==> src/rtl/id_ex_pipe.sv <==
// ID/EX pipeline register with load-use hazard detection, bubble insertion
// and a saturating count of inserted bubbles.
module id_ex_pipe #(
    parameter int DATA_W = 32,
    parameter int REG_W  = 5,
    parameter int CTRL_W = 8,
    parameter int CNT_W  = 16
) (
    input  logic              i_Clk,
    input  logic              i_Rst,
    input  logic              i_Stall,
    input  logic              i_Flush,
    input  logic              i_Valid_ID,
    input  logic [CTRL_W-1:0] i_Ctrl_ID,
    input  logic              i_MemRead_ID,
    input  logic [DATA_W-1:0] i_ADD1_ID,
    input  logic [DATA_W-1:0] i_RData1_ID,
    input  logic [DATA_W-1:0] i_RData2_ID,
    input  logic [DATA_W-1:0] i_SignExt_ID,
    input  logic [REG_W-1:0]  i_Rs_ID,
    input  logic [REG_W-1:0]  i_Rt_ID,
    input  logic [REG_W-1:0]  i_Rd_ID,
    output logic [DATA_W-1:0] o_ADD1_Ex,
    output logic [DATA_W-1:0] o_RData1_Ex,
    output logic [DATA_W-1:0] o_RData2_Ex,
    output logic [DATA_W-1:0] o_SignExt_Ex,
    output logic [REG_W-1:0]  o_Rs_Ex,
    output logic [REG_W-1:0]  o_Rt_Ex,
    output logic [REG_W-1:0]  o_Rd_Ex,
    output logic [CTRL_W-1:0] o_Ctrl_Ex,
    output logic              o_MemRead_Ex,
    output logic              o_Valid_Ex,
    output logic              o_Hazard,
    output logic [CNT_W-1:0]  o_BubbleCnt
);

    logic [DATA_W-1:0] r_add1;
    logic [DATA_W-1:0] r_rdata1;
    logic [DATA_W-1:0] r_rdata2;
    logic [DATA_W-1:0] r_signext;
    logic [REG_W-1:0]  r_rs;
    logic [REG_W-1:0]  r_rt;
    logic [REG_W-1:0]  r_rd;
    logic [CTRL_W-1:0] r_ctrl;
    logic              r_memread;
    logic              r_valid;
    logic [CNT_W-1:0]  r_bubble_cnt;

    logic w_hazard;
    logic w_bubble;
    logic w_load;

    // Register 0 is hardwired to zero, so a load targeting it never creates a dependency.
    assign w_hazard = r_valid & r_memread & i_Valid_ID & (r_rt != '0) &
                      ((r_rt == i_Rs_ID) | (r_rt == i_Rt_ID));

    // Flush beats Stall; a hazard only inserts a bubble when the stage is not held.
    assign w_bubble = i_Flush | (~i_Stall & w_hazard);
    assign w_load   = ~i_Flush & ~i_Stall & ~w_hazard;

    always_ff @(posedge i_Clk) begin
        if (i_Rst) begin
            r_add1       <= '0;
            r_rdata1     <= '0;
            r_rdata2     <= '0;
            r_signext    <= '0;
            r_rs         <= '0;
            r_rt         <= '0;
            r_rd         <= '0;
            r_ctrl       <= '0;
            r_memread    <= 1'b0;
            r_valid      <= 1'b0;
            r_bubble_cnt <= '0;
        end else if (w_bubble) begin
            r_ctrl    <= '0;
            r_memread <= 1'b0;
            r_valid   <= 1'b0;
            if (r_bubble_cnt != '1) begin
                r_bubble_cnt <= r_bubble_cnt + 1'b1;
            end
        end else if (w_load) begin
            r_add1    <= i_ADD1_ID;
            r_rdata1  <= i_RData1_ID;
            r_rdata2  <= i_RData2_ID;
            r_signext <= i_SignExt_ID;
            r_rs      <= i_Rs_ID;
            r_rt      <= i_Rt_ID;
            r_rd      <= i_Rd_ID;
            r_valid   <= i_Valid_ID;
            r_ctrl    <= i_Valid_ID ? i_Ctrl_ID : '0;
            r_memread <= i_Valid_ID & i_MemRead_ID;
        end
    end

    assign o_ADD1_Ex    = r_add1;
    assign o_RData1_Ex  = r_rdata1;
    assign o_RData2_Ex  = r_rdata2;
    assign o_SignExt_Ex = r_signext;
    assign o_Rs_Ex      = r_rs;
    assign o_Rt_Ex      = r_rt;
    assign o_Rd_Ex      = r_rd;
    assign o_Ctrl_Ex    = r_ctrl;
    assign o_MemRead_Ex = r_memread;
    assign o_Valid_Ex   = r_valid;
    assign o_Hazard     = w_hazard;
    assign o_BubbleCnt  = r_bubble_cnt;

endmodule

==> config.mk <==
export PLATFORM = asap7
export DESIGN_NAME = id_ex_pipe
export DESIGN_NICKNAME = d
export VERILOG_FILES = /design/src/rtl/id_ex_pipe.sv
export SDC_FILE = /design/constraint.sdc
export NUM_CORES = 1
export LEC_CHECK = 0
export ABC_AREA = 1
export ABC_CLOCK_PERIOD_IN_PS = 360
export BUFFER_PORTS_ARGS = -buffer_cell BUFx2_ASAP7_75t_R
export CAP_MARGIN = 20
export CORE_MARGIN = 2
export CORE_UTILIZATION = 52
export CORNER = TC
export DETAILED_ROUTE_END_ITERATION = 10
export MAX_ROUTING_LAYER = M5
export PLACE_DENSITY = 0.89
export SYNTH_ARGS = -nofsm -noshare
export SYNTH_HDL_FRONTEND = slang
export SYNTH_SLANG_ARGS = --single-unit
export TNS_END_PERCENT = 50
==> constraint.sdc <==
# times in ps, capacitances in fF
create_clock -name i_Clk -period 360 [get_ports i_Clk]
set_input_delay 90 -clock i_Clk [delete_from_list [all_inputs] [get_ports i_Clk]]
set_output_delay 90 -clock i_Clk [all_outputs]
set_load 1 [all_outputs]
## After elaboration in Yosys (flattened, before gate mapping)

Cells that the tools add are included.

- Equal/unequal tests: 3
- Muxes and demuxes: 1
- Reductions and logical operators: 4
- Bitwise operators: 14
- $add $sub $neg: 1

Operators with widths:

| cell | count |
|---|---|
| 16-bit by 1-bit adder with 16-bit output (second input constant) | 1 |
| 16-bit != test (second input constant) | 1 |
| 5-bit equality test | 2 |
| 1-bit AND | 8 |
| 8-bit two-way mux | 1 |
| 5-bit nonzero test | 1 |
| 1-bit NOT | 4 |
| 2-bit AND reduction | 2 |
| 1-bit bitwise OR | 2 |
| 2-bit OR reduction | 1 |

- Output and inout port bits: 170
- Bits of input ports: 157
- Logic and storage cells: 34
- Bits in registers: 169

## Logic depth before layout (Yosys ltp)

Gate-level depths: netlist of the first run.

- Word-level depth: 8
- Mapped depth: 10
- Gate-level depth less buffers: 9

## Worst setup path after synthesis of the first run

OpenSTA, ideal clock, no wires.

- Kind: flip-flop to flip-flop
- Start: reg r_bubble_cnt[0], in the netlist o_BubbleCnt[0]
- End: reg r_bubble_cnt[1], in the netlist o_BubbleCnt[1]
- Path slack: 37.0 ps
- Required time: 338.5 ps
- Library setup time: 21.5 ps
- Stages on the path, launching flop included: 10
- Period minus slack after synthesis: 323.0 ps
- Arrival: 301.5 ps
- Path through: DFFHQNx1 > NOR2x1 > NAND2x1 > NOR2x2 > NAND3x1 > NOR2x2 > NAND3x2 > BUFx3 > NAND3x1 > AOI21x1

- Cells in the longest elaborated chain, start to end: 2
- Elaborated cells on any way between the ends: 3
- Classes of those cells: add/sub: 1; eq/ne: 1; reduce/logical: 1

RTL lines:

| element | RTL line | text |
|---|---|---|
| start, declared | 47 | `logic [CNT_W-1:0] r_bubble_cnt;` |
| start signal, assigned | 79 | `r_bubble_cnt <= r_bubble_cnt + 1'b1;` |
| parallel branches: the longest is 2 deep, another holds 16-bit by 1-bit adder with 16-bit output | - |  |

Parallel ways; which one is timed is not known.
A chain may end at the register's enable or synchronous reset.

## Final worst setup path of the first run

- Start: reg r_rt[0], in the netlist o_Rt_Ex[0]
- End: out o_Hazard

- Cells in the longest elaborated chain, start to end: 3
- Elaborated cells on any way between the ends: 6
- Classes of those cells: eq/ne: 2; bitwise: 3; reduce/logical: 1

RTL lines:

| element | RTL line | text |
|---|---|---|
| start, declared | 42 | `logic [REG_W-1:0] r_rt;` |
| start signal, assigned | 87 | `r_rt <= i_Rt_ID;` |
| 5-bit equality test or 5-bit nonzero test (tied branches) | 55, 54 |  |
| 1-bit bitwise OR or 1-bit AND (tied branches) | 55, 54 |  |
| 1-bit AND (*) | 54 | `assign w_hazard = r_valid & r_memread & i_Valid_ID & (r_rt != '0) &` |
| end, declared | 33 | `output logic o_Hazard,` |

Mark *: on every way between the ends. The rest lies on a longest branch, timed or not.

==> results of run 1 <==
how the worst max path moves through the flow:
stage / slack [ps] / from / depth (start not counted) / endpoint
floorplan: 37 / o_BubbleCnt[0]$_SDFFE_PP0P_ / 9 / o_BubbleCnt[1]$_SDFFE_PP0P_
global placement: 4 / i_Rt_ID[3] / 10 / o_Ctrl_Ex[7]$_SDFFE_PP0P_
detailed placement: -2 / i_Rt_ID[3] / 10 / o_Ctrl_Ex[2]$_SDFFE_PP0P_
CTS: -23 / o_Rt_Ex[0]$_SDFFE_PP0P_ / 6 / o_Hazard
global route: -26 / o_Rt_Ex[0]$_SDFFE_PP0P_ / 6 / o_Hazard
finish: -14 / o_Rt_Ex[0]$_SDFFE_PP0P_ / 6 / o_Hazard
cells by family after synthesis:
group | synth area share (%)
buffers and inverters | 16.6
AOI/OAI and AO/OA | 30.9
DFF | 41.8
and+or+nand+nor | 7.83
xor gates and xnor gates | 2.85
layout make-up:
class	instances	area share (%)
clock buffers	20	2.75
clock inverters	11	1.25
inverters	321	9.39
multi-input cells	441	32.8
flip-flops and latches	169	32.9
well taps	110	2.14
repair buffers	361	18.8
metrics by stage:
step                utilization, %  instances
global route                  67.2       1433
floorplan                        -        987
detailed placement            64.4       1399
global placement              64.4       1399
finish                        67.2       1433
CTS                           67.1       1431
registers in the layout, summed over array words and instances, names as in the netlist:
| register | cells |
|---|---|
| o_ADD1_Ex | 32 |
| o_RData1_Ex | 32 |
| o_BubbleCnt | 16 |
| o_Rt_Ex | 5 |
| o_Ctrl_Ex | 8 |
| o_Rs_Ex | 5 |
| o_Valid_Ex | 1 |
| o_SignExt_Ex | 32 |
| o_MemRead_Ex | 1 |
| o_Rd_Ex | 5 |
| o_RData2_Ex | 32 |
timing repair:
item,4_1_cts,5_1_grt
endpoints found under the setup margin,1,1
hold buffers,0,0
setup buffers,2,2
resized for setup,1,1
pin swaps,6,1
synthesized netlist by cell type, drive strengths merged:
cell type and n:
OAI21 16, AOI21 160, AND4 1, AND3 2
XNOR2 2, INV 321, NOR3 2, BUF 56
AND2 21, AO21 2, OR3 2, NOR2 29
OA21 155, XOR2 19, NAND3 16, DFFHQN 169
NAND2 14
per-layer routing:
layer,up-vias,share of wire (%),global-route usage [%]
M1,3598,-,-
M5,0,11,5.85
M4,230,13,5.50
M3,569,43,17.4
M2,4380,33,17.7
M6,0,0,-
M7,-,0,-
critical path, stage by stage, from the launching register on:
cell and delay [ps]:
DFFHQNx1 70, XOR2x2 38, NAND2x1 15, NOR2x1 14, NAND2x1 15, AOI21x1 19
BUFx3 24
power groups by stage:
stage,combinational (uW),sequential [uW],clock [uW]
after global placement,233,624,0
after floorplan,156,623,0
after global routing,249,604,523
final,236,604,502
after CTS,238,605,505
after detailed placement,236,624,0
==> run_results.csv, run 1 <==
group,metric,value,unit
run_status,status,"finished, violations left",
run_status,violations,"setup timing",
floorplanning,fp.dieH,19.1,um
floorplanning,pin_count,327,
sta,final.setup_skew,10.8,ps
detailed_routing,wl_per_cell,1.99,um
logic_synthesis,synth_top_area_share,41.8,%
place,place_ws,-2.03,ps
grt,overflow,0,
layout,layout-drive-gt1-share,44.9,%
floorplanning,die_area,363,um^2
layout,final_nets,1468,
layout,multi_input_area,49.1,um^2
run,max_cap_viol_count,0,
detailed_routing,detail_route.vias_per_cell,6.12,
critical_path,crit_fanout,4,
critical_path,worstPathArrival,284,ps
power,power_density,8960,mW/mm^2
sta,setup_ws,-13.7,ps
sta,tns,-13.7,ps
detailed_routing,dr.pass1.iters,4,
power,swShare,27.8,%
layout,final_common_cell,"BUFx2",
min_path,worstHoldPathCells,4,
critical_path,reg2reg_slack,4,ps
critical_path,start_kind,"flip-flop",
logic_synthesis,yosys_register_bits,169,
logic_synthesis,synth.area.top_cells,"DFFHQNx1 42%, AOI21x1 16%, OA21x2 13%",
place,hpwl,2310,um
sta,hold_slack,34.0,ps
power,power.share.sequential,45.0,%
detailed_routing,wl_m3,1240,um
clock_network,cts.clk_slew.worst_paths,19,ps
floorplanning,design.core.area,223,um^2
grt,grt_pass1_wl,4360,um
layout,regArea,49.3,um^2
power,p_sw,373,uW
critical_path,endpoint_kind,"output pin",
layout,design_area,150,um^2
clock_network,cts_root_buffer,"BUFx4",
place,port_buffers,326,
floorplanning,chipWidth,19.1,um
grt,grt_pass1_vias,8391,
detailed_routing,wirelength,2850,um
logic_synthesis,synth.cell_area,118,um^2
detailed_routing,vias,8777,
logic_synthesis,syn-num-nets,1144,
logic_synthesis,synthDistinctLibCells,23,
min_path,hold_start,"i_ADD1_ID[25]",
sta,setup_violations,1,
grt,grt_max_degree,70,
layout,area_delta_synth_final,27.0,%
sta,max_freq,2680,MHz
sta,period_needed,374,ps
clock_network,htree_levels,4,
detailed_routing,drc,0,
place,gp_congestion,0.633,
sta,slew_headroom,63.7,%
power,vdd_ir_drop_max,3930,uV
layout,fillers,1082,
detailed_routing,m4_length,358,um
layout,layout_common_cells,"324 x BUFx2, 320 x INVx1, 169 x DFFHQNx1",
sta,rsz0062_at_grt,"true",
detailed_routing,ant_nets,0,
clock_network,clock_path_buffers,2,
min_path,hold_end,"o_ADD1_Ex[25]$_SDFFE_PP0P_",
critical_path,r2r-start,"o_Rt_Ex[0]$_SDFFE_PP0P_",
sta,worstMarginPinSlew,116,ps
detailed_routing,wl_m2,953,um
power,p_int,969,uW
logic_synthesis,syn_inst,987,
critical_path,r2r-end,"o_RData2_Ex[6]$_SDFFE_PP0P_",
critical_path,cp.required,270,ps
clock_network,clk_latency,88,ps
power,pwr-share-comb,17.6,%
power,clkPwrFrac,37.4,%
detailed_routing,drtIter0Drc,141,
layout,diodes,0,
critical_path,critPathKind,"flip-flop to output pin",
grt,grt.total_usage,12.2,%
min_path,hold_path.class,"input port to flip-flop",
clock_network,cts_tree,"built",
clock_network,clock-sinks,169,
clock_network,cts_made_buffers,17,
sta,hold_viol,0,
critical_path,worstRegToRegCells,10,
floorplanning,num_rows,55,
sta,period_share,104,%
logic_synthesis,yosys_warnings,1,
logic_synthesis,yosysTopAreaCell,"DFFHQNx1",
logic_synthesis,seq_area_frac_synth,41.8,%
floorplanning,initial_core_util,52.9,%
logic_synthesis,syn_area_per_cell,0.120,um^2
power,report.power.total,1340,uW
place,dpl_cell_area,144,um^2
power,leakagePower,0.134,uW
sta,drv_slew,0,
Power figures use the tool's default switching activity.
==> inputs of run 2 (changes only) <==
--- a/config.mk
+++ b/config.mk
@@ -13,7 +13,6 @@
 export CORE_UTILIZATION = 52
 export CORNER = TC
 export DETAILED_ROUTE_END_ITERATION = 10
-export MAX_ROUTING_LAYER = M5
 export PLACE_DENSITY = 0.89
 export SYNTH_ARGS = -nofsm -noshare
 export SYNTH_HDL_FRONTEND = slang
==> run_results.csv, run 2 (synthesis gave the netlist of run 1 again) <==
group,metric,value,unit
min_path,hold_path.class,"input port to flip-flop",
critical_path,worstPathCellList,"XOR2x2, NAND3x1, INVx1, NAND2x1, AOI21x1, BUFx3",
critical_path,endpoint_kind,"output pin",
layout,area_delta_synth_final,26.8,%
layout,design_area,150,um^2
grt,top_usage_layer,"M2",
clock_network,clk_latency,85,ps
layout,layout_common_cells,"324 x BUFx2, 320 x INVx1, 169 x DFFHQNx1",
detailed_routing,drtIter0Drc,127,
clock_network,htree_levels,4,
grt,grt.total_usage,9.50,%
critical_path,worstPathArrival,273,ps
sta,rsz0062_at_grt,"true",
sta,slew_headroom,59.2,%
power,vdd_ir_drop_max,3930,uV
place,hpwl,2340,um
clock_network,clock_path_buffers,2,
power,power_density,8790,mW/mm^2
clock_network,cts_made_buffers,17,
grt,grt_pass1_vias,8460,
detailed_routing,drc,0,
detailed_routing,wl_per_cell,2.00,um
critical_path,slowest_delay,67,ps
clock_network,cts.clk_slew.worst_paths,22,ps
clock_network,ctsHoldBuffers,0,
floorplanning,num_rows,55,
sta,setup_violations,1,
power,leakagePower,0.133,uW
sta,final.setup_skew,5.76,ps
floorplanning,design.core.area,223,um^2
critical_path,critPathKind,"flip-flop to output pin",
grt,grt_pass1_wl,4440,um
detailed_routing,wirelength,2880,um
sta,period_share,101,%
grt,grt_max_degree,50,
clock_network,cts_tree,"built",
critical_path,cp.required,270,ps
sta,drv_slew,0,
sta,worstMarginPinSlew,130,ps
sta,max_freq,2760,MHz
place,gp_congestion,0.571,
floorplanning,initial_core_util,52.9,%
detailed_routing,dr.pass1.iters,4,
sta,hold_slack,37.2,ps
sta,hold_viol,0,
place,port_buffers,326,
run_status,status,"finished, violations left",
layout,layout-drive-gt1-share,45.1,%
min_path,worstHoldPathCells,4,
layout,final_common_cell,"BUFx2",
sta,period_needed,363,ps
detailed_routing,ant_nets,0,
floorplanning,pin_count,327,
critical_path,crit_fanout,4,
sta,setup_ws,-2.98,ps
detailed_routing,vias,8771,
clock_network,clock-sinks,169,
grt,overflow,0,
grt,grtUsagem2,17.6,%
clock_network,cts_root_buffer,"BUFx4",
critical_path,start_kind,"flip-flop",
layout,final_core_util,67.1,%
floorplanning,chipWidth,19.1,um
detailed_routing,detail_route.vias_per_cell,6.11,
grt,grtUsagem4,6.06,%
place,dpl_cell_area,144,um^2
floorplanning,fp.dieH,19.1,um
layout,diodes,0,
grt,m3_usage,17.5,%
layout,final_nets,1471,
critical_path,worstRegToRegCells,11,
run_status,violations,"setup timing",
floorplanning,die_area,363,um^2
critical_path,critPathSlowestCell,"DFFHQNx1",
run,max_cap_viol_count,0,
==> run 2: changes by cell type in the layout (fill, tap and decap cells not counted) <==
cell,before,now
BUFx6f,12,19
BUFx24,2,0
BUFx10,18,17
BUFx12f,1,0
BUFx3,22,21
CKINVDCx5p33,1,2
CKINVDCx6p67,2,1
INVx5,2,3
NAND2x1,14,13
NAND2x2,0,1
==> run 2: cell type report <==
cell class | count | area [um^2]
Tap cell | 110 | 3.21
Clock buffer | 19 | 3.69
Timing Repair Buffer | 364 | 28.2
Clock inverter | 12 | 1.94
Multi-Input combinational cell | 441 | 49.2
Sequential cell | 169 | 49.3
Fill cell | 1122 | 73.3
Inverter | 321 | 14.1
==> run 2: metrics by stage <==
step                      cells  setup slack, ps  total power, uW  setup TNS (ps)
after floorplan             987             37.0              779               0
after global placement     1401             4.68              856               0
after detailed placement   1401          -0.0497              860         -0.0497
after CTS                  1433            -8.60             1320           -8.60
after global routing       1436            -16.3             1350           -16.3
final                      1436            -2.98             1310           -2.98
==> run 2: repair_timing <==
item	CTS	global route
pin swaps	4	0
setup buffers	2	3
resized for setup	2	0
setup endpoints to repair	1	1
==> run 2: path summary, 6_finish.rpt <==
check,start,end,slack (ps)
worst max-delay path,o_Rt_Ex[0]$_SDFFE_PP0P_,o_Hazard,-3
worst min-delay path,i_RData2_ID[20],o_RData2_Ex[20]$_SDFFE_PP0P_,37
worst max register to register,o_Rt_Ex[0]$_SDFFE_PP0P_,o_Ctrl_Ex[7]$_SDFFE_PP0P_,21
worst min register to register,o_BubbleCnt[15]$_SDFFE_PP0P_,o_BubbleCnt[15]$_SDFFE_PP0P_,59
==> run 2: where the power goes <==
| group | total [uW] | internal (uW) | switching (uW) |
|---|---|---|---|
| Clock | 474 | 233 | 241 |
| Combinational | 237 | 117 | 120 |
| Sequential | 604 | 593 | 10.8 |
==> run 2: worst max-delay path, delay by kind of cell (launching register included) <==
kind / cells / cell delay, ps
flops: 1 / 67
xor+xnor: 1 / 35
compound gates: 1 / 16
simple gates: 2 / 34
buf+inv: 2 / 35
==> run 2: metal layers <==
| layer | part of all wire (%) | wire length (um) | up-vias |
|---|---|---|---|
| M3 | 44 | 1260 | 555 |
| M5 | 10 | 301 | 0 |
| M1 | - | - | 3604 |
| M7 | 0 | 0 | - |
| M6 | 0 | 0 | 0 |
| M4 | 13 | 373 | 227 |
| M2 | 33 | 941 | 4385 |
==> inputs of run 3 (changes only) <==
--- a/config.mk
+++ b/config.mk
@@ -7,7 +7,7 @@
 export LEC_CHECK = 0
 export ABC_AREA = 1
 export ABC_CLOCK_PERIOD_IN_PS = 360
-export BUFFER_PORTS_ARGS = -buffer_cell BUFx2_ASAP7_75t_R
+export BUFFER_PORTS_ARGS = -buffer_cell BUFx4_ASAP7_75t_R
 export CAP_MARGIN = 20
 export CORE_MARGIN = 2
 export CORE_UTILIZATION = 52
==> run_results.csv, run 3 (synthesis gave the netlist of run 1 again) <==
group,metric,value,unit
critical_path,cp.depth,6,
floorplanning,initial_core_util,52.9,%
critical_path,worstPathArrival,276,ps
power,leakagePower,0.155,uW
power,p_sw,382,uW
critical_path,critPathKind,"flip-flop to output pin",
floorplanning,num_rows,55,
power,report.power.total,1410,uW
critical_path,critPathBufInv,2,
critical_path,endpoint_kind,"output pin",
run,max_cap_viol_count,0,
sta,max_freq,2730,MHz
power,power_density,8810,mW/mm^2
layout,final_common_cell,"BUFx4",
clock_network,clock-sinks,169,
critical_path,start_kind,"flip-flop",
clock_network,ctsHoldBuffers,0,
clock_network,clk_latency,86,ps
detailed_routing,wirelength,2940,um
clock_network,htree_levels,4,
sta,period_needed,366,ps
power,clkPwrFrac,37.9,%
power,swShare,27.0,%
layout,regArea,49.3,um^2
place,port_buffers,326,
power,power.share.sequential,42.7,%
critical_path,endpoint,"o_Hazard",
critical_path,r2r-end,"o_RData2_Ex[31]$_SDFFE_PP0P_",
floorplanning,chipWidth,19.1,um
run_status,status,"finished, violations left",
layout,multi_input_area,49.2,um^2
clock_network,cts.clk_slew.worst_paths,20,ps
detailed_routing,dr.pass1.iters,4,
detailed_routing,vias,8802,
grt,grt.total_usage,9.80,%
clock_network,cts_tree,"built",
place,gp_congestion,0.560,
detailed_routing,wl_per_cell,2.05,um
critical_path,reg2reg_slack,24,ps
critical_path,slowest_delay,64,ps
place,hpwl,2380,um
sta,slew_headroom,26.8,%
critical_path,setup.worst_path.start,"o_Rt_Ex[2]$_SDFFE_PP0P_",
clock_network,clock_path_buffers,2,
layout,final_core_util,71.9,%
grt,overflow,0,
floorplanning,design.core.area,223,um^2
sta,setup_violations,1,
sta,setup_ws,-5.93,ps
critical_path,worstPathCellList,"XOR2x2, NAND3x1, INVx1, NAND2x1, AOI21x1, BUFx4f",
layout,final_cells,1435,
sta,final.setup_skew,6.87,ps
sta,worstMarginPinSlew,234,ps
grt,grt_pass1_vias,8670,
critical_path,r2r-start,"o_Rt_Ex[2]$_SDFFE_PP0P_",
grt,grt_max_degree,75,
clock_network,cts_root_buffer,"BUFx4",
critical_path,worstRegToRegCells,10,
place,place_inst,1398,
layout,layout-drive-gt1-share,45.1,%
sta,drv_slew,0,
floorplanning,die_area,363,um^2
detailed_routing,ant_nets,0,
critical_path,cp.required,270,ps
clock_network,cts_made_buffers,17,
layout,fillers,1045,
detailed_routing,detail_route.vias_per_cell,6.13,
layout,diodes,0,
power,vdd_ir_drop_max,5490,uV
critical_path,crit_family,"flip-flops",
floorplanning,fp.dieH,19.1,um
critical_path,critPathSlowestCell,"DFFHQNx1",
sta,rsz0062_at_grt,"true",
sta,period_share,102,%
layout,area_delta_synth_final,35.9,%
grt,grt_pass1_wl,4560,um
min_path,hold_path.class,"input port to flip-flop",
floorplanning,pin_count,327,
layout,layout_common_cells,"325 x BUFx4, 320 x INVx1, 169 x DFFHQNx1",
critical_path,crit_fanout,3,
layout,final_nets,1469,
power,p_int,1030,uW
sta,hold_slack,42.8,ps
sta,hold_viol,0,
detailed_routing,drtIter0Drc,152,
power,pwr-share-comb,19.4,%
run_status,violations,"setup timing",
detailed_routing,drc,0,
run 3: layout make-up:
cell class / count / share of cell area [%]
clock buffers: 21 / 2.79
clock inverters: 11 / 1.63
inverters: 321 / 8.77
multi-input cells: 441 / 30.7
flip-flops and latches: 169 / 30.7
well taps: 110 / 2.00
repair buffers: 362 / 23.4
run 3: repair_timing:
item / 4_1_cts / 5_1_grt
pin swaps: 5 / 6
setup endpoints to repair: 1 / 1
gates resized for setup: 1 / 1
setup buffers: 4 / 2
run 3: worst register-to-register path: stages, from the launching register on:
cell      delay, ps
DFFHQNx1         64
XOR2x2           43
NAND3x1          13
INVx1            14
NAND2x1          11
AOI21x1          21
BUFx3            25
NOR2x2           14
BUFx10           38
AOI21x1          52
OA21x2           25
run 3: how the worst min path moves through the flow:
stage	startpoint	end	slack, ps	cells after the start
3_3_place_gp	o_BubbleCnt[15]$_SDFFE_PP0P_	o_BubbleCnt[15]$_SDFFE_PP0P_	60	1
6_report	i_RData1_ID[22]	o_RData1_Ex[22]$_SDFFE_PP0P_	43	4
2_1_floorplan	o_BubbleCnt[15]$_SDFFE_PP0P_	o_BubbleCnt[15]$_SDFFE_PP0P_	57	1
5_1_grt	i_RData2_ID[12]	o_RData2_Ex[12]$_SDFFE_PP0P_	38	4
3_5_place_dp	o_BubbleCnt[15]$_SDFFE_PP0P_	o_BubbleCnt[15]$_SDFFE_PP0P_	60	1
4_1_cts	i_RData2_ID[0]	o_RData2_Ex[0]$_SDFFE_PP0P_	43	4
run 3: through the flow:
stage	setup slack [ps]	TNS (ps)	instance area, um^2
2_1_floorplan	37.0	0	118
3_3_place_gp	9.07	0	153
3_5_place_dp	2.44	0	153
4_1_cts	-12.3	-12.3	160
5_1_grt	-16.2	-16.2	160
6_report	-5.93	-5.93	160
run 3: metal layers:
layer / GRT usage (%) / up-vias / wire (um)
M7: 0 / - / 0
M6: 0 / 0 / 0
M5: 6.41 / 0 / 320
M4: 5.79 / 228 / 368
M3: 18.2 / 553 / 1300
M2: 18.2 / 4420 / 954
M1: - / 3601 / -
run 3: power by group through the flow:
stage / Sequential, uW / Clock (uW) / Combinational, uW
final: 604 / 535 / 274
after global routing: 604 / 558 / 288
after CTS: 604 / 541 / 275
after detailed placement: 624 / 0 / 272
after global placement: 623 / 0 / 269
after floorplan: 623 / 0 / 156
